Note: the PDK is modified. The flow below ran on IHP SG13G2 with a modified .lib file, in which the cells' delays, pin capacitances and power were randomly rescaled. The results are therefore not those of the original IHP SG13G2. The other PDK files (.lef, .gds, wire RC) are unchanged.

==> src/rtl/mem_port_arbiter.sv <==
// Arbitrates LDQ loads and SDQ store commits onto a single D-cache port and
// tracks outstanding loads so in-order responses are routed back to the LDQ.
module mem_port_arbiter #(
   parameter int unsigned LDQ_ENTRIES  = 16,
   parameter int unsigned SDQ_ENTRIES  = 8,
   parameter int unsigned STARVE_LIMIT = 4,
   parameter int unsigned HIGH_WATER   = SDQ_ENTRIES - 2,
   parameter int unsigned LOW_WATER    = 2,
   parameter int unsigned OUTST_DEPTH  = 2
) (
   input  logic                             clk,
   input  logic                             rst,
   input  logic                             ld_vld,
   input  logic [$clog2(LDQ_ENTRIES)-1:0]   ld_ldq_idx,
   input  logic [31:0]                      ld_addr,
   output logic                             ld_rdy,
   input  logic                             st_vld,
   input  logic [31:0]                      st_addr,
   input  logic [31:0]                      st_data,
   output logic                             st_rdy,
   input  logic [$clog2(SDQ_ENTRIES):0]     sdq_count,
   input  logic                             flush,
   output logic                             dc_req_vld,
   output logic                             dc_req_we,
   output logic [31:0]                      dc_req_addr,
   output logic [31:0]                      dc_req_wdata,
   input  logic                             dc_req_rdy,
   input  logic                             dc_resp_vld,
   input  logic [31:0]                      dc_resp_data,
   output logic                             ld_resp_vld,
   output logic [$clog2(LDQ_ENTRIES)-1:0]   ld_resp_ldq_idx,
   output logic [31:0]                      ld_resp_data
);

   localparam int unsigned LIDX_W = $clog2(LDQ_ENTRIES);
   localparam int unsigned SDQ_CW = $clog2(SDQ_ENTRIES) + 1;
   localparam int unsigned PTR_W  = (OUTST_DEPTH > 1) ? $clog2(OUTST_DEPTH) : 1;
   localparam int unsigned CNT_W  = $clog2(OUTST_DEPTH + 1);
   localparam int unsigned ST_W   = $clog2(STARVE_LIMIT + 1);

   localparam logic [SDQ_CW-1:0] LP_HIGH   = SDQ_CW'(HIGH_WATER);
   localparam logic [SDQ_CW-1:0] LP_LOW    = SDQ_CW'(LOW_WATER);
   localparam logic [CNT_W-1:0]  LP_DEPTH  = CNT_W'(OUTST_DEPTH);
   localparam logic [PTR_W-1:0]  LP_LAST   = PTR_W'(OUTST_DEPTH - 1);
   localparam logic [ST_W-1:0]   LP_STARVE = ST_W'(STARVE_LIMIT);

   typedef enum logic {
      LOAD_PRI,
      STORE_DRAIN
   } mode_t;

   mode_t              r_mode;
   mode_t              w_mode_nxt;
   logic [ST_W-1:0]    r_starve;
   logic               w_ld_elig;
   logic               w_ld_gnt;
   logic               w_st_gnt;
   logic               w_push;
   logic               w_pop;

   logic [LIDX_W-1:0]      r_idx [OUTST_DEPTH];
   logic [OUTST_DEPTH-1:0] r_killed;
   logic [PTR_W-1:0]       r_wr;
   logic [PTR_W-1:0]       r_rd;
   logic [CNT_W-1:0]       r_count;

   function automatic logic [PTR_W-1:0] f_inc(input logic [PTR_W-1:0] p);
      return (p == LP_LAST) ? '0 : p + PTR_W'(1);
   endfunction

   // Mode FSM: state register
   always_ff @(posedge clk) begin
      if (rst) r_mode <= LOAD_PRI;
      else     r_mode <= w_mode_nxt;
   end

   // Mode FSM: next state
   always_comb begin
      w_mode_nxt = r_mode;
      case (r_mode)
         LOAD_PRI:    if (sdq_count >= LP_HIGH || r_starve == LP_STARVE) w_mode_nxt = STORE_DRAIN;
         STORE_DRAIN: if (!st_vld || sdq_count <= LP_LOW)                 w_mode_nxt = LOAD_PRI;
         default:     w_mode_nxt = LOAD_PRI;
      endcase
   end

   assign w_ld_elig = ld_vld && (r_count < LP_DEPTH) && !flush;

   // Mode FSM: grant outputs
   always_comb begin
      w_ld_gnt = 1'b0;
      w_st_gnt = 1'b0;
      if (!rst) begin
         case (r_mode)
            LOAD_PRI: begin
               if (w_ld_elig)   w_ld_gnt = 1'b1;
               else if (st_vld) w_st_gnt = 1'b1;
            end
            STORE_DRAIN: begin
               if (st_vld)         w_st_gnt = 1'b1;
               else if (w_ld_elig) w_ld_gnt = 1'b1;
            end
            default: ;
         endcase
      end
   end

   assign dc_req_vld   = w_ld_gnt | w_st_gnt;
   assign dc_req_we    = w_st_gnt;
   assign dc_req_addr  = w_st_gnt ? st_addr : (w_ld_gnt ? ld_addr : '0);
   assign dc_req_wdata = w_st_gnt ? st_data : '0;
   assign ld_rdy       = w_ld_gnt && dc_req_rdy;
   assign st_rdy       = w_st_gnt && dc_req_rdy;

   always_ff @(posedge clk) begin
      if (rst)                   r_starve <= '0;
      else if (!st_vld || st_rdy) r_starve <= '0;
      else if (r_starve != LP_STARVE) r_starve <= r_starve + ST_W'(1);
   end

   assign w_push = ld_rdy;
   assign w_pop  = dc_resp_vld && (r_count != '0);

   always_ff @(posedge clk) begin
      if (w_push) r_idx[r_wr] <= ld_ldq_idx;
   end

   // Flush marks every slot killed; empty slots are harmless since a push
   // (never in a flush cycle) rewrites its killed bit to 0.
   always_ff @(posedge clk) begin
      if (rst) begin
         r_killed <= '0;
         r_wr     <= '0;
         r_rd     <= '0;
         r_count  <= '0;
      end else begin
         if (flush) r_killed <= '1;
         if (w_push) begin
            r_killed[r_wr] <= 1'b0;
            r_wr           <= f_inc(r_wr);
         end
         if (w_pop) r_rd <= f_inc(r_rd);
         case ({w_push, w_pop})
            2'b10:   r_count <= r_count + CNT_W'(1);
            2'b01:   r_count <= r_count - CNT_W'(1);
            default: r_count <= r_count;
         endcase
      end
   end

   assign ld_resp_vld     = w_pop && !r_killed[r_rd] && !flush && !rst;
   assign ld_resp_ldq_idx = r_idx[r_rd];
   assign ld_resp_data    = dc_resp_data;

endmodule

==> config.mk <==
export PLATFORM = ihp-sg13g2
export DESIGN_NAME = mem_port_arbiter
export DESIGN_NICKNAME = d
export VERILOG_FILES = /design/src/rtl/mem_port_arbiter.sv
export SDC_FILE = /design/constraint.sdc
export NUM_CORES = 1
export LEC_CHECK = 0
export ABC_AREA = 1
export BUFFER_PORTS_ARGS = -buffer_cell sg13g2_buf_1
export CAP_MARGIN = 10
export CORE_MARGIN = 25
export CORE_UTILIZATION = 30
export CTS_CLUSTER_DIAMETER = 60
export CTS_CLUSTER_SIZE = 7
export DETAILED_ROUTE_END_ITERATION = 7
export GPL_TIMING_DRIVEN = 0
export LIB_FILES = /design/modified/sg13g2_stdcell_typ_1p20V_25C.lib
export PLACE_DENSITY = 0.82
export SLEW_MARGIN = 20
export SYNTH_ARGS = -nofsm -noshare
export SYNTH_HDL_FRONTEND = slang
export SYNTH_SLANG_ARGS = --single-unit
==> constraint.sdc <==
create_clock -name clk -period 0.8 [get_ports clk]
set_input_delay 0.12 -clock clk [delete_from_list [all_inputs] [get_ports clk]]
set_output_delay 0.12 -clock clk [all_outputs]
set_load 0.02 [all_outputs]
==> ihp-sg13g2_excerpts/config.mk <==
# From ihp-sg13g2/config.mk (excerpt)
# The design's config.mk overrides what is set with ?=.
export DONT_USE_CELLS += \
sg13g2_lgcp_1 \
sg13g2_sighold \
sg13g2_slgcp_1 \
sg13g2_dfrbp_2
export CORE_MARGIN ?= 17.5
export PLACE_DENSITY ?= 0.65
export MIN_ROUTING_LAYER    ?= Metal2
export MAX_ROUTING_LAYER    ?= Metal5
==> ihp-sg13g2_excerpts/tech.lef <==
# From ihp-sg13g2/lef/sg13g2_tech.lef (excerpt)
LAYER Metal2
  TYPE ROUTING ;
  DIRECTION VERTICAL ;
  PITCH 0.48 ;
  WIDTH 0.20 ;
END Metal2
LAYER Metal3
  TYPE ROUTING ;
  DIRECTION HORIZONTAL ;
  PITCH 0.42 ;
  WIDTH 0.20 ;
END Metal3
LAYER Metal4
  TYPE ROUTING ;
  DIRECTION VERTICAL ;
  PITCH 0.48 ;
  WIDTH 0.20 ;
END Metal4
LAYER Metal5
  TYPE ROUTING ;
  DIRECTION HORIZONTAL ;
  PITCH 0.42 ;
  WIDTH 0.20 ;
END Metal5
# From ihp-sg13g2/lef/sg13g2_stdcell.lef (excerpt)
SITE CoreSite
  CLASS CORE ;
  SIZE 0.48 BY 3.78 ;
END CoreSite
==> ihp-sg13g2_excerpts/setRC.tcl <==
# From ihp-sg13g2/setRC.tcl (excerpt)
# kohm/um and pF/um, for estimates until the routed wires are extracted.
set_layer_rc -layer Metal2 -resistance 2.53519E-03 -capacitance 1.69121E-04
set_layer_rc -layer Metal3 -resistance 1.54329E-03 -capacitance 1.82832E-04
set_layer_rc -layer Metal4 -resistance 6.31424E-04 -capacitance 1.66454E-04
set_layer_rc -layer Metal5 -resistance 6.84051E-04 -capacitance 8.57431E-05
set_wire_rc -signal -resistance 2.07259E-03 -capacitance 1.73072E-04
set_wire_rc -clock -resistance 2.48603E-03 -capacitance 1.44812E-04
==> ihp-sg13g2_excerpts/modified/cells.lib <==
/* modified .lib: these are not the original PDK's values */
/* An excerpt, not the whole library; the values are the modified ones that the flow read. Cells:
   for some kinds of gate, the type with the most instances after synthesis. It also covers part of
   the worst setup path after synthesis. Delay tables are given for some arcs of that path, cut to
   the rows and columns near its slews and loads. Further tables are examples, with their first few
   index points only. Other cells, attributes and tables are omitted. */
/* /design/modified/sg13g2_stdcell_typ_1p20V_25C.lib (modified) */
library (sg13g2_stdcell_typ_1p20V_25C) {
  delay_model : table_lookup;
  capacitive_load_unit (1,pf);
  leakage_power_unit : "1pW";
  time_unit : "1ns";
  voltage_unit : "1V";
  nom_voltage : 1.2;
  power_lut_template (POWER_7x7ds1) {
    variable_1 : input_transition_time;
    variable_2 : total_output_net_capacitance;
  }
  lu_table_template (TIMING_DELAY_7x7ds1) {
    variable_1 : input_net_transition;
    variable_2 : total_output_net_capacitance;
  }
  power_lut_template (passive_POWER_7x1ds1) {
    variable_1 : input_transition_time;
  }
  cell (sg13g2_a21oi_1) {
    area : 9.072;
    cell_leakage_power : 170.571;
    pin (Y) {
      direction : "output";
      function : "!((A1*A2)+B1)";
      max_capacitance : 0.3;
      timing () {
        related_pin : "A1";
        timing_sense : negative_unate;
        timing_type : combinational;
        cell_rise (TIMING_DELAY_7x7ds1) {
          index_1 ("0.0186, 0.0966, 0.174");
          index_2 ("0.001, 0.0234, 0.039");
          values ( \
            "0.032368, 0.123305, 0.185428", \
            "0.050127, 0.145702, 0.208117", \
            "0.0598483, 0.164532, 0.227741" \
          );
        }
      }
    }
    pin (A1) {
      direction : "input";
      capacitance : 0.00271253;
      rise_capacitance : 0.00268733;
      fall_capacitance : 0.00273773;
    }
    pin (A2) {
      direction : "input";
      capacitance : 0.00274454;
      rise_capacitance : 0.00278624;
      fall_capacitance : 0.00270284;
    }
    pin (B1) {
      direction : "input";
      capacitance : 0.00259046;
      rise_capacitance : 0.00265392;
      fall_capacitance : 0.00252701;
    }
  }
  cell (sg13g2_and2_1) {
    area : 9.072;
    cell_leakage_power : 187.15;
    pin (X) {
      direction : "output";
      function : "(A*B)";
      max_capacitance : 0.3;
      timing () {
        related_pin : "A";
        timing_sense : positive_unate;
        timing_type : combinational;
        cell_rise (TIMING_DELAY_7x7ds1) {
          index_1 ("0.0186, 0.0966");
          index_2 ("0.001, 0.0234, 0.039");
          values ( \
            "0.0450823, 0.0918558, 0.121574", \
            "0.0669713, 0.114407, 0.144073" \
          );
        }
      }
    }
    pin (A) {
      direction : "input";
      capacitance : 0.00200862;
      rise_capacitance : 0.00201005;
      fall_capacitance : 0.00200718;
    }
    pin (B) {
      direction : "input";
      capacitance : 0.00200353;
      rise_capacitance : 0.00204571;
      fall_capacitance : 0.00196136;
    }
  }
  cell (sg13g2_buf_1) {
    area : 7.2576;
    cell_leakage_power : 194.158;
    pin (X) {
      direction : "output";
      function : "A";
      max_capacitance : 0.3;
    }
    pin (A) {
      direction : "input";
      capacitance : 0.00237656;
      rise_capacitance : 0.00240737;
      fall_capacitance : 0.00234575;
    }
  }
  cell (sg13g2_buf_2) {
    area : 9.072;
    pin (X) {
      direction : "output";
      function : "A";
      max_capacitance : 0.6;
      timing () {
        related_pin : "A";
        timing_sense : positive_unate;
        timing_type : combinational;
        cell_rise (TIMING_DELAY_7x7ds1) {
          index_1 ("0.0186, 0.0966");
          index_2 ("0.001, 0.0468, 0.078");
          values ( \
            "0.0414905, 0.0933895, 0.125776", \
            "0.0691962, 0.121895, 0.154246" \
          );
        }
      }
    }
    pin (A) {
      direction : "input";
      capacitance : 0.00275022;
      rise_capacitance : 0.00279615;
      fall_capacitance : 0.0027043;
    }
  }
  cell (sg13g2_dfrbpq_1) {
    area : 48.9888;
    cell_leakage_power : 832.141;
    pin (Q) {
      direction : "output";
      function : "IQ";
      max_capacitance : 0.3;
      timing () {
        related_pin : "CLK";
        timing_sense : non_unate;
        timing_type : rising_edge;
        cell_rise (TIMING_DELAY_7x7ds1) {
          index_1 ("0.0186, 0.0966");
          index_2 ("0.001, 0.0234, 0.039");
          values ( \
            "0.0984766, 0.13958, 0.166869", \
            "0.122146, 0.163612, 0.190974" \
          );
        }
      }
    }
    pin (CLK) {
      direction : "input";
      capacitance : 0.00254811;
      rise_capacitance : 0.0027318;
      fall_capacitance : 0.00233379;
      internal_power () {
        rise_power (passive_POWER_7x1ds1) {
          index_1 ("0.0186, 0.0966");
          values ( \
            "0.0138085, 0.0133256" \
          );
        }
      }
    }
    pin (D) {
      direction : "input";
      capacitance : 0.00130605;
      rise_capacitance : 0.00129677;
      fall_capacitance : 0.00131534;
    }
    pin (RESET_B) {
      direction : "input";
      capacitance : 0.00467973;
      rise_capacitance : 0.00468886;
      fall_capacitance : 0.00467211;
    }
    ff (IQ,IQN) {
      clear : "RESET_B'";
      clocked_on : "CLK";
      next_state : "D";
    }
  }
  cell (sg13g2_inv_1) {
    area : 5.4432;
    cell_leakage_power : 152.468;
    pin (Y) {
      direction : "output";
      function : "!(A)";
      max_capacitance : 0.3;
      timing () {
        related_pin : "A";
        timing_sense : negative_unate;
        timing_type : combinational;
        cell_rise (TIMING_DELAY_7x7ds1) {
          index_1 ("0.0186, 0.0966");
          index_2 ("0.001, 0.0234");
          values ( \
            "0.0164518, 0.0679175", \
            "0.0318667, 0.101903" \
          );
        }
      }
    }
    pin (A) {
      direction : "input";
      capacitance : 0.00260938;
      rise_capacitance : 0.00265647;
      fall_capacitance : 0.0025623;
    }
  }
  cell (sg13g2_mux2_1) {
    area : 18.144;
    cell_leakage_power : 490.215;
    pin (X) {
      direction : "output";
      function : "(!S*A0)+(S*A1)";
      max_capacitance : 0.3;
      timing () {
        related_pin : "A0";
        timing_sense : positive_unate;
        timing_type : combinational;
        cell_rise (TIMING_DELAY_7x7ds1) {
          index_1 ("0.0186, 0.0966");
          index_2 ("0.001, 0.0234");
          values ( \
            "0.0816506, 0.154637", \
            "0.118354, 0.191684" \
          );
        }
      }
    }
    pin (A0) {
      direction : "input";
      capacitance : 0.00261372;
      rise_capacitance : 0.00265363;
      fall_capacitance : 0.0025738;
    }
    pin (A1) {
      direction : "input";
      capacitance : 0.00271153;
      rise_capacitance : 0.00275129;
      fall_capacitance : 0.00267178;
    }
    pin (S) {
      direction : "input";
      capacitance : 0.00474729;
      rise_capacitance : 0.00479079;
      fall_capacitance : 0.00470379;
    }
  }
  cell (sg13g2_nand2_1) {
    area : 7.2576;
    cell_leakage_power : 115.369;
    pin (Y) {
      direction : "output";
      function : "!(A*B)";
      max_capacitance : 0.3;
      timing () {
        related_pin : "A";
        timing_sense : negative_unate;
        timing_type : combinational;
        cell_rise (TIMING_DELAY_7x7ds1) {
          index_1 ("0.0186, 0.0966, 0.174");
          index_2 ("0.001, 0.0234");
          values ( \
            "0.0161298, 0.0616708", \
            "0.031031, 0.0919542", \
            "0.0384673, 0.115949" \
          );
        }
      }
      internal_power () {
        related_pin : "B";
        rise_power (POWER_7x7ds1) {
          index_1 ("0.0186, 0.0966, 0.174");
          index_2 ("0.001, 0.0234");
          values ( \
            "0.00230178, 0.00247588", \
            "0.00212177, 0.00231524", \
            "0.00225905, 0.00224248" \
          );
        }
      }
    }
    pin (A) {
      direction : "input";
      capacitance : 0.00239532;
      rise_capacitance : 0.00242994;
      fall_capacitance : 0.0023607;
    }
    pin (B) {
      direction : "input";
      capacitance : 0.00247184;
      rise_capacitance : 0.0025697;
      fall_capacitance : 0.00237397;
    }
  }
  cell (sg13g2_nand2_2) {
    area : 10.8864;
    pin (Y) {
      direction : "output";
      function : "!(A*B)";
      max_capacitance : 0.6;
      timing () {
        related_pin : "A";
        timing_sense : negative_unate;
        timing_type : combinational;
        cell_fall (TIMING_DELAY_7x7ds1) {
          index_1 ("0.0186, 0.0966");
          index_2 ("0.001, 0.0468, 0.078");
          values ( \
            "0.0197089, 0.0912258, 0.138439", \
            "0.0345516, 0.120618, 0.168406" \
          );
        }
      }
    }
    pin (A) {
      direction : "input";
      capacitance : 0.00464104;
      rise_capacitance : 0.0047179;
      fall_capacitance : 0.00456419;
    }
    pin (B) {
      direction : "input";
      capacitance : 0.0047419;
      rise_capacitance : 0.00494042;
      fall_capacitance : 0.00454338;
    }
  }
  cell (sg13g2_nand2b_1) {
    area : 9.072;
    pin (Y) {
      direction : "output";
      function : "!(!A_N*B)";
      max_capacitance : 0.3;
      timing () {
        related_pin : "B";
        timing_sense : negative_unate;
        timing_type : combinational;
        cell_fall (TIMING_DELAY_7x7ds1) {
          index_1 ("0.0186, 0.0966");
          index_2 ("0.001, 0.0234");
          values ( \
            "0.0268773, 0.0940793", \
            "0.0434301, 0.119256" \
          );
        }
      }
    }
    pin (A_N) {
      direction : "input";
      capacitance : 0.00186101;
      rise_capacitance : 0.00188584;
      fall_capacitance : 0.00183618;
    }
    pin (B) {
      direction : "input";
      capacitance : 0.00251106;
      rise_capacitance : 0.00260928;
      fall_capacitance : 0.00241284;
    }
  }
  cell (sg13g2_nor2_1) {
    area : 7.2576;
    pin (Y) {
      direction : "output";
      function : "!(A+B)";
      max_capacitance : 0.3;
      timing () {
        related_pin : "B";
        timing_sense : negative_unate;
        timing_type : combinational;
        cell_rise (TIMING_DELAY_7x7ds1) {
          index_1 ("0.0186, 0.0966");
          index_2 ("0.001, 0.0234");
          values ( \
            "0.0212662, 0.10073", \
            "0.034991, 0.121913" \
          );
        }
      }
    }
    pin (A) {
      direction : "input";
      capacitance : 0.00343597;
      rise_capacitance : 0.00340376;
      fall_capacitance : 0.00346817;
    }
    pin (B) {
      direction : "input";
      capacitance : 0.00329854;
      rise_capacitance : 0.00338183;
      fall_capacitance : 0.00321523;
    }
  }
  cell (sg13g2_nor2b_1) {
    area : 9.072;
    cell_leakage_power : 320.435;
    pin (Y) {
      direction : "output";
      function : "!(A+!B_N)";
      max_capacitance : 0.3;
    }
    pin (A) {
      direction : "input";
      capacitance : 0.00330353;
      rise_capacitance : 0.00338704;
      fall_capacitance : 0.00322003;
    }
    pin (B_N) {
      direction : "input";
      capacitance : 0.0025605;
      rise_capacitance : 0.00259463;
      fall_capacitance : 0.00252639;
    }
  }
  cell (sg13g2_o21ai_1) {
    area : 9.072;
    cell_leakage_power : 151.968;
    pin (Y) {
      direction : "output";
      function : "!((A1+A2)*B1)";
      max_capacitance : 0.3;
      timing () {
        related_pin : "A1";
        timing_sense : negative_unate;
        timing_type : combinational;
        cell_rise (TIMING_DELAY_7x7ds1) {
          index_1 ("0.0186, 0.0966, 0.174");
          index_2 ("0.001, 0.0234, 0.039");
          values ( \
            "0.0394365, 0.13194, 0.195281", \
            "0.0562555, 0.151059, 0.214566", \
            "0.0671916, 0.167421, 0.231161" \
          );
        }
      }
      internal_power () {
        related_pin : "B1";
        rise_power (POWER_7x7ds1) {
          index_1 ("0.0186, 0.0966, 0.174");
          index_2 ("0.001, 0.0234");
          values ( \
            "0.00234755, 0.00305944", \
            "0.00213496, 0.00273227", \
            "0.00234049, 0.00253175" \
          );
        }
      }
    }
    pin (A1) {
      direction : "input";
      capacitance : 0.00286582;
      rise_capacitance : 0.00294455;
      fall_capacitance : 0.00278708;
    }
    pin (A2) {
      direction : "input";
      capacitance : 0.00283951;
      rise_capacitance : 0.00299841;
      fall_capacitance : 0.00268061;
    }
    pin (B1) {
      direction : "input";
      capacitance : 0.00272819;
      rise_capacitance : 0.00280468;
      fall_capacitance : 0.00265169;
    }
  }
  cell (sg13g2_or2_1) {
    area : 9.072;
    cell_leakage_power : 224.045;
    pin (X) {
      direction : "output";
      function : "(A+B)";
      max_capacitance : 0.3;
      timing () {
        related_pin : "B";
        timing_sense : positive_unate;
        timing_type : combinational;
        cell_fall (TIMING_DELAY_7x7ds1) {
          index_1 ("0.0186, 0.0966");
          index_2 ("0.001, 0.0234");
          values ( \
            "0.0627919, 0.11008", \
            "0.0861232, 0.134043" \
          );
        }
      }
    }
    pin (A) {
      direction : "input";
      capacitance : 0.001975;
      rise_capacitance : 0.00196744;
      fall_capacitance : 0.00198255;
    }
    pin (B) {
      direction : "input";
      capacitance : 0.0018377;
      rise_capacitance : 0.00187917;
      fall_capacitance : 0.00179622;
    }
  }
  cell (sg13g2_tiehi) {
    area : 7.2576;
    cell_leakage_power : 69.6793;
    pin (L_HI) {
      direction : "output";
      function : "1";
    }
  }
  cell (sg13g2_xor2_1) {
    area : 14.5152;
    cell_leakage_power : 227.325;
    pin (X) {
      direction : "output";
      function : "(A^B)";
      max_capacitance : 0.3;
      timing () {
        related_pin : "A";
        timing_sense : non_unate;
        timing_type : combinational;
        cell_rise (TIMING_DELAY_7x7ds1) {
          index_1 ("0.0186, 0.0966");
          index_2 ("0.001, 0.0234, 0.039");
          values ( \
            "0.0352357, 0.1144, 0.16862", \
            "0.0524038, 0.13426, 0.188656" \
          );
        }
      }
    }
    pin (A) {
      direction : "input";
      capacitance : 0.00505584;
      rise_capacitance : 0.00511601;
      fall_capacitance : 0.00499565;
    }
    pin (B) {
      direction : "input";
      capacitance : 0.00451934;
      rise_capacitance : 0.00459076;
      fall_capacitance : 0.00444792;
    }
  }
}
Results with the modified .lib:
; ---- After elaboration in Yosys (flattened, before gate mapping)
; Memories as Yosys holds them, arrays and structs flattened. A register that Yosys moved wholly into a read port is not among the register bits.
; Index checks and enable logic that the tools add are counted.
[word_totals]
n_memories = 1
output_inout_bits = 105
elab_cells = 73
in_bits = 143
regBits = 10
ramBits = 8
[memory_table]
columns = memory, depth, width, read_ports, rd_clocked_by_memory_dff, write_ports, line_no
row1 = r_idx, 2, 4, 1, 1, 1, 61  ; logic [LIDX_W-1:0] r_idx [OUTST_DEPTH];
[classes]
n_eq_ne = 4
n_bitwise = 4
n_mux = 28
addsub = 5
reduce_logical = 19
magnitude_cmp = 6
[ops]
columns = operator, n
row1 = 32-bit two-way mux, 3
row2 = 1-bit two-way mux, 17
row3 = 1-bit logical AND, 9
row4 = 2-bit two-way mux, 3
row5 = 1-bit case mux with 2 select lines, 3
row6 = 4-bit by 3-bit greater-or-equal comparator with 1-bit output (second input constant), 1
row7 = 4-bit by 2-bit less-or-equal comparator with 1-bit output (second input constant), 1
row8 = 1-bit zero test, 4
row9 = 1-bit by 2-bit less-than comparator with 1-bit output (second input constant), 2
row10 = 2-bit case mux with 2 select lines, 1
row11 = 2-bit nonzero test, 2
row12 = 3-bit by 1-bit adder with 3-bit output (second input constant), 1
row13 = 3-bit equality test (second input constant), 1
row14 = 1-bit logical OR, 3
row15 = 3-bit != test (second input constant), 1
row16 = 1-bit adder (second input constant), 2
row17 = 2-bit by 1-bit adder with 2-bit output (second input constant), 1
row18 = 2-bit bitwise AND, 1
row19 = 2-bit by 1-bit equality test with 1-bit output (second input constant), 1
row20 = 2-bit equality test (second input constant), 1
row21 = 2-bit less-than comparator (second input constant), 1
row22 = 2-bit inverter, 1
row23 = 2-bit OR reduction, 1
row24 = 2-bit by 1-bit subtractor with 2-bit output (second input constant), 1
row25 = 4 further kinds, 4

; ---- Longest topological paths before layout
[depth]
depth_word = 10
ltp_mapped = 8
ltp_nobuf = 8

; ---- Least setup slack after synthesis
; Ideal clock, no wire load.
[synth_timing]
path_type = input -> output
from = in flush
to = out dc_req_vld
required_ns = 0.680
stages = 7
path_buffers = 2
arrival_time_ns = 0.513
slack_ns = 0.167
cell_sequence = nor2_1 > nand2_2 > or2_1 > nand2_1 > buf_2 > buf_2 > nand2b_1
[synth_between]
elab_chain_cells = 7
word_cells_on_any_way = 10
cone_classes = 7 x mux / 1 x bitwise / 2 x reduce/logical
[synth_rtl]
columns = item, line_no
row1 = start: declaration, 22  ; input logic flush,
row2 = 1-bit zero test (*), 87  ; assign w_ld_elig = ld_vld && (r_count < LP_DEPTH) && !flush;
row3 = 1-bit logical AND (*), 87
row4 = 1-bit two-way mux, "96, 101"
row5 = 1-bit two-way mux, 100  ; if (st_vld) w_st_gnt = 1'b1;
row6 = 1-bit case mux with 2 select lines, 94  ; case (r_mode)
row7 = 1-bit two-way mux, 93  ; if (!rst) begin
row8 = 1-bit OR (*), 108  ; assign dc_req_vld = w_ld_gnt | w_st_gnt;
row9 = end: declaration, 23  ; output logic dc_req_vld,
; Every way passes the cells marked *; elsewhere a longest branch is shown, timed or not.

; ---- Worst setup path in the final report
[layout_timing]
from = reg r_count[1]
to = out ld_rdy
[layout_between]
elab_chain_cells = 8
[layout_rtl]
columns = item, line_no
row1 = start: declaration, 65  ; logic [CNT_W-1:0] r_count;
row2 = start signal: assignment, 144  ; 2'b10: r_count <= r_count + CNT_W'(1);
row3 = start signal: assignment, 145  ; 2'b01: r_count <= r_count - CNT_W'(1);
row4 = start signal: assignment, 146  ; default: r_count <= r_count;
row5 = 2-bit less-than comparator (*), 87
row6 = 1-bit logical AND (*) (2 in a row), 87
row7 = 1-bit two-way mux (*), "96, 101"
row8 = 1-bit two-way mux, 100
row9 = 1-bit case mux with 2 select lines (*), 94
row10 = 1-bit two-way mux (*), 93
row11 = 1-bit logical AND (*), 112  ; assign ld_rdy = w_ld_gnt && dc_req_rdy;
row12 = end: declaration, 16  ; output logic ld_rdy,
; Marks and branches as above.

; ---- Cells and area after synthesis, for the excerpt's cell types
[synth_cell_usage]
columns = lib_cell, n, area_um2
row1 = nand2_1, 45, 326.6
row2 = inv_1, 43, 234.1
row3 = o21ai_1, 40, 362.9
row4 = nor2b_1, 36, 326.6
row5 = buf_1, 35, 254.0
row6 = dfrbpq_1, 19, 930.8
row7 = nor2_1, 18, 130.6
row8 = a21oi_1, 10, 90.7
row9 = mux2_1, 4, 72.6
row10 = nand2_2, 4, 43.5
row11 = buf_2, 4, 36.3
row12 = xor2_1, 1, 14.5
row13 = and2_1, 1, 9.1
row14 = nand2b_1, 1, 9.1
row15 = or2_1, 1, 9.1
row16 = tiehi, 1, 7.3
row17 = types not in the excerpt (9), 16, 214.1
row18 = total, 279, 3071.8

; ---- Slew, load and delay along the worst setup path after synthesis
; Ideal clock, no wire load.
[synth_launch]
path_type = input -> output
port_arrival_ns = 0.1200
[synth_path_arcs]
columns = lib_cell, arc, edges, input_transition_ns, fanout, load_cap_pF, arc_delay_ns
row1 = nor2_1, B -> Y, fall -> rise, 0.0000, 1, 0.0047, 0.0309
row2 = nand2_2, A -> Y, rise -> fall, 0.0345, 2, 0.0080, 0.0341
row3 = or2_1, B -> X, fall -> fall, 0.0276, 1, 0.0024, 0.0684
row4 = nand2_1, A -> Y, fall -> rise, 0.0192, 1, 0.0028, 0.0199
row5 = buf_2, A -> X, rise -> rise, 0.0174, 5, 0.0205, 0.0632
row6 = buf_2, A -> X, rise -> rise, 0.0391, 10, 0.0304, 0.0823
row7 = nand2b_1, B -> Y, rise -> fall, 0.0537, 1, 0.0200, 0.0946
[synth_path_end]
arrival_time_ns = 0.5133
required_ns = 0.6800
slack_ns = 0.1667

Results with the modified .lib:
==> impl_metrics.xml <==
<?xml version="1.0" encoding="UTF-8"?>
<metrics>
  <group name="setup_path">
    <metric name="rr_endpoint" unit="">r_wr</metric>
    <metric name="reg2reg_depth" unit="">13</metric>
    <metric name="critical_path_peak_fanout" unit="">5</metric>
    <metric name="worst_path_max_delay_cell" unit="">sg13g2_dfrbpq_2</metric>
    <metric name="regToRegStartpoint" unit="">r_count[1]</metric>
    <metric name="cp_top_family" unit="">buffers and inverters</metric>
    <metric name="worst_setup_path_startpoint" unit="">r_count[1]</metric>
    <metric name="path_common_cell" unit="">sg13g2_buf_8</metric>
    <metric name="timing.critical_path.to_type" unit="">primary output</metric>
    <metric name="cp_cell_sequence" unit="">nor2_2 &gt; nand2_2 &gt; buf_2 &gt; nor2_2 &gt; buf_8 &gt; buf_1 &gt; buf_8 &gt; nand2_2 &gt; inv_2 &gt; buf_8</metric>
    <metric name="critical_path_buf_inv_count" unit="">6</metric>
    <metric name="critPathCapture" unit="">ld_rdy</metric>
    <metric name="arrival_time_at_the_worst_endpoint" unit="ns">0.76</metric>
    <metric name="critical_path_class" unit="">reg2out</metric>
    <metric name="worstSetupPathDepth" unit="">10</metric>
    <metric name="r2r_slack" unit="ns">-0.05</metric>
    <metric name="cp_slowest_stage_delay" unit="ns">0.12</metric>
    <metric name="cp.required" unit="ns">0.68</metric>
    <metric name="startpoint_type" unit="">register</metric>
  </group>
  <group name="route">
    <metric name="top_layer" unit="">Metal4</metric>
    <metric name="drtAntennaViolNets" unit="">0</metric>
    <metric name="dr.pass1.iters" unit="">4</metric>
    <metric name="drc" unit="">0</metric>
    <metric name="metal4RoutedLength" unit="µm">534</metric>
    <metric name="route.layer.metal2.wl" unit="µm">9380</metric>
    <metric name="route.detailed.vias_per_inst" unit="">4.78</metric>
    <metric name="drt_wl_total" unit="µm">16400</metric>
    <metric name="routed_wire_length_per_instance" unit="µm">29.3</metric>
    <metric name="initialDrtViolationCount" unit="">185</metric>
    <metric name="dr_wl_metal3" unit="µm">6510</metric>
    <metric name="vias" unit="">2674</metric>
  </group>
  <group name="worst_hold_path">
    <metric name="hold_path_class" unit="">in2reg</metric>
  </group>
  <group name="status">
    <metric name="run_status" unit="">finished with violations</metric>
    <metric name="violations" unit="">negative setup slack</metric>
  </group>
  <group name="synthesis">
    <metric name="synth_area" unit="µm²">3070</metric>
    <metric name="synth.distinct_cells" unit="">25</metric>
    <metric name="synth_seq_area_share" unit="">0.303</metric>
    <metric name="syn-mean-instance-area" unit="µm²">11.0</metric>
    <metric name="synthesis.yosys.warnings" unit="">1</metric>
    <metric name="synthCells" unit="">279</metric>
    <metric name="synth-seq-cells" unit="">19</metric>
  </group>
  <group name="timing">
    <metric name="drv_fanout" unit="">0</metric>
    <metric name="setup_repair_after_global_routing_missed_its_margin" unit="">true</metric>
    <metric name="period_needed" unit="ns">0.882</metric>
    <metric name="timing.final.hold_violations" unit="">0</metric>
    <metric name="report.final.setup_viol" unit="">67</metric>
    <metric name="setup_slack" unit="ns">-0.0818</metric>
    <metric name="finalMaxSlewViolations" unit="">0</metric>
    <metric name="worst_pin_slew" unit="ns">0.117</metric>
    <metric name="max-slew-margin-rel" unit="">0.953</metric>
    <metric name="clock_skew" unit="ns">0.00567</metric>
    <metric name="fmax" unit="GHz">1.13</metric>
    <metric name="finalCritPeriodShare" unit="">1.10</metric>
  </group>
  <group name="final_layout">
    <metric name="post_layout_utilization_of_the_core" unit="">0.658</metric>
    <metric name="area_growth" unit="%">111</metric>
    <metric name="number_of_diodes_added_for_antenna_fixing" unit="">0</metric>
    <metric name="nets" unit="">704</metric>
    <metric name="stdcell_count" unit="">560</metric>
    <metric name="layout-drive-gt1-share" unit="">0.298</metric>
    <metric name="postLayoutCellArea" unit="µm²">6490</metric>
  </group>
  <group name="floorplan">
    <metric name="die-height" unit="µm">151</metric>
    <metric name="die_w" unit="µm">151</metric>
    <metric name="num_rows" unit="">26</metric>
    <metric name="core_area" unit="µm²">9860</metric>
    <metric name="n_tap_cell" unit="">0</metric>
    <metric name="design.die.area" unit="µm²">22900</metric>
    <metric name="boundaryPins" unit="">248</metric>
    <metric name="floorplan.initialDensity" unit="">0.312</metric>
  </group>
  <group name="clocking">
    <metric name="clock_latency" unit="ns">0.13</metric>
    <metric name="clock_tree.htree_level_count" unit="">2</metric>
    <metric name="sinks_on_the_clock_net" unit="">19</metric>
    <metric name="cts_buffers" unit="">5</metric>
    <metric name="tritoncts" unit="">built</metric>
    <metric name="clock_tree.buffer_depth" unit="">2</metric>
    <metric name="clk_transition_reported_paths" unit="ns">0.03</metric>
    <metric name="cts-root-buf" unit="">sg13g2_buf_4</metric>
  </group>
  <group name="placement">
    <metric name="post_dp_cell_area" unit="µm²">4860</metric>
    <metric name="place_congestion" unit="">0.621</metric>
    <metric name="place_ws" unit="ns">-0.326</metric>
    <metric name="hpwlAfterDp" unit="µm">13200</metric>
    <metric name="dp.cells" unit="">525</metric>
    <metric name="port-buffer-count" unit="">215</metric>
  </group>
  <group name="grt">
    <metric name="grt_pass1_vias" unit="">2536</metric>
    <metric name="grt_start_max_net_pins" unit="">9</metric>
    <metric name="grt_overflow_total" unit="">0</metric>
    <metric name="grt_pass1_wl" unit="µm">21300</metric>
    <metric name="initial_antenna_violation_count" unit="">0</metric>
    <metric name="grt_use_total" unit="">0.0893</metric>
  </group>
  <group name="power_and_ir_drop">
    <metric name="power_density" unit="nW/µm²">555</metric>
    <metric name="power.total" unit="W">0.00360</metric>
    <metric name="p_leak" unit="nW">404</metric>
    <metric name="vdd.ir_drop.worst" unit="mV">6.95</metric>
  </group>
  <group name="flow_run">
    <metric name="max_cap_violations" unit="">0</metric>
  </group>
</metrics>
==> power by group <==
group	internal, W	switching [W]
registers	0.00180	0.0000479
logic	0.000673	0.000642
clock network	0.000226	0.000212
total	0.00270	0.000901
==> Yosys cell counts <==
library cell | n | area (µm²)
sg13g2_tiehi | 1 | 7.26
sg13g2_nor3_1 | 2 | 18.1
sg13g2_o21ai_1 | 40 | 363
sg13g2_buf_1 | 35 | 254
sg13g2_nand4_1 | 1 | 10.9
sg13g2_nor4_1 | 1 | 10.9
sg13g2_nor2b_1 | 36 | 327
sg13g2_nand2_1 | 45 | 327
sg13g2_nand2_2 | 4 | 43.5
sg13g2_inv_2 | 1 | 7.26
sg13g2_nor2_1 | 18 | 131
sg13g2_nand2b_1 | 1 | 9.07
sg13g2_a21oi_1 | 10 | 90.7
sg13g2_inv_1 | 43 | 234
sg13g2_or2_1 | 1 | 9.07
sg13g2_nand3_1 | 3 | 27.2
sg13g2_buf_2 | 4 | 36.3
sg13g2_a21o_1 | 1 | 12.7
sg13g2_and2_1 | 1 | 9.07
sg13g2_buf_8 | 4 | 94.3
sg13g2_inv_4 | 1 | 10.9
sg13g2_dfrbpq_1 | 19 | 931
sg13g2_xor2_1 | 1 | 14.5
sg13g2_mux2_1 | 4 | 72.6
sg13g2_nor2_2 | 2 | 21.8
==> how the worst min path moves through the flow <==
stage | startpoint | endpoint | slack [ns] | depth (start not counted)
5_1_grt | ld_ldq_idx[3] | r_idx[1][3] | 0.12 | 3
4_1_cts | ld_ldq_idx[2] | r_idx[1][2] | 0.10 | 3
2_1_floorplan | r_starve[0] | r_starve[0] | 0.15 | 1
6_report | ld_ldq_idx[0] | r_idx[0][0] | 0.11 | 3
3_3_place_gp | r_starve[0] | r_starve[0] | 0.16 | 1
3_5_place_dp | r_starve[0] | r_starve[0] | 0.16 | 1
==> layout by cell type (no fill, tap or decap), types with 2 or more instances in the layout <==
master	synthesis	final
sg13g2_nand2_2	4	19
sg13g2_inv_1	43	42
sg13g2_nor3_1	2	2
sg13g2_nor2_2	2	4
sg13g2_dfrbpq_1	19	18
sg13g2_mux2_1	4	4
sg13g2_nand3_1	3	3
sg13g2_a21oi_1	10	8
sg13g2_buf_2	4	53
sg13g2_nand2_1	45	30
sg13g2_tiehi	1	19
sg13g2_buf_1	35	196
sg13g2_nor2b_1	36	8
sg13g2_buf_4	0	5
sg13g2_nor2b_2	0	28
sg13g2_buf_16	0	13
sg13g2_a21oi_2	0	2
sg13g2_buf_8	4	39
sg13g2_o21ai_1	40	40
sg13g2_nor2_1	18	16
==> flip-flops by register name, indices dropped and copies added, names as in the netlist, named ones only <==
| name | cells |
|---|---|
| r_count | 2 |
| r_mode | 1 |
| r_killed | 2 |
| r_rd | 1 |
| r_wr | 1 |
| r_idx | 8 |
| r_starve | 3 |
==> metrics by stage <==
step                      hold slack (ns)  TNS (ns)
after global placement              0.158    -0.404
final                               0.113     -2.93
after global routing                0.119     -7.47
after CTS                           0.102     -2.91
after detailed placement            0.164    -13.33
after floorplan                     0.150         0
==> area by class of cell <==
class	instances	area [µm²]
inverters	45	265
fillers	511	3370
tie cells	19	138
flip-flops and latches	19	933
multi-input cells	171	1670
clock buffers	6	81.6
plain buffers	41	524
repair buffers	259	2880
==> repair_timing <==
| item | 4_1_cts | 5_1_grt |
|---|---|---|
| pin swaps | 6 | 6 |
| setup buffers | 25 | 8 |
| endpoints found under the setup margin | 68 | 80 |
| hold buffers | 0 | 0 |
| resized for setup | 152 | 72 |
| cloned | 0 | 0 |
==> layer usage <==
layer / vias up / global-route usage
Metal1: 1383 / -
Metal2: 1217 / 0.249
Metal3: 74 / 0.124
Metal4: 0 / 0
Metal5: - / 0
==> tightest hold or removal path, cell delays in order <==
cell,delay (ns)
sg13g2_buf_1,0.04
sg13g2_inv_1,0.03
sg13g2_a21oi_1,0.03
==> kinds of logic after synthesis <==
logic type | Yosys count | share of synthesized area
AND/OR/NAND/NOR | 115 | 0.307
multiplexers | 4 | 0.0236
flip-flops | 19 | 0.303
AO/OA/AOI/OAI | 51 | 0.152
buffers and inverters | 88 | 0.207
other | 1 | 0.00236
XOR/XNOR | 1 | 0.00473
No activity file was read; power rests on OpenSTA's default activity.
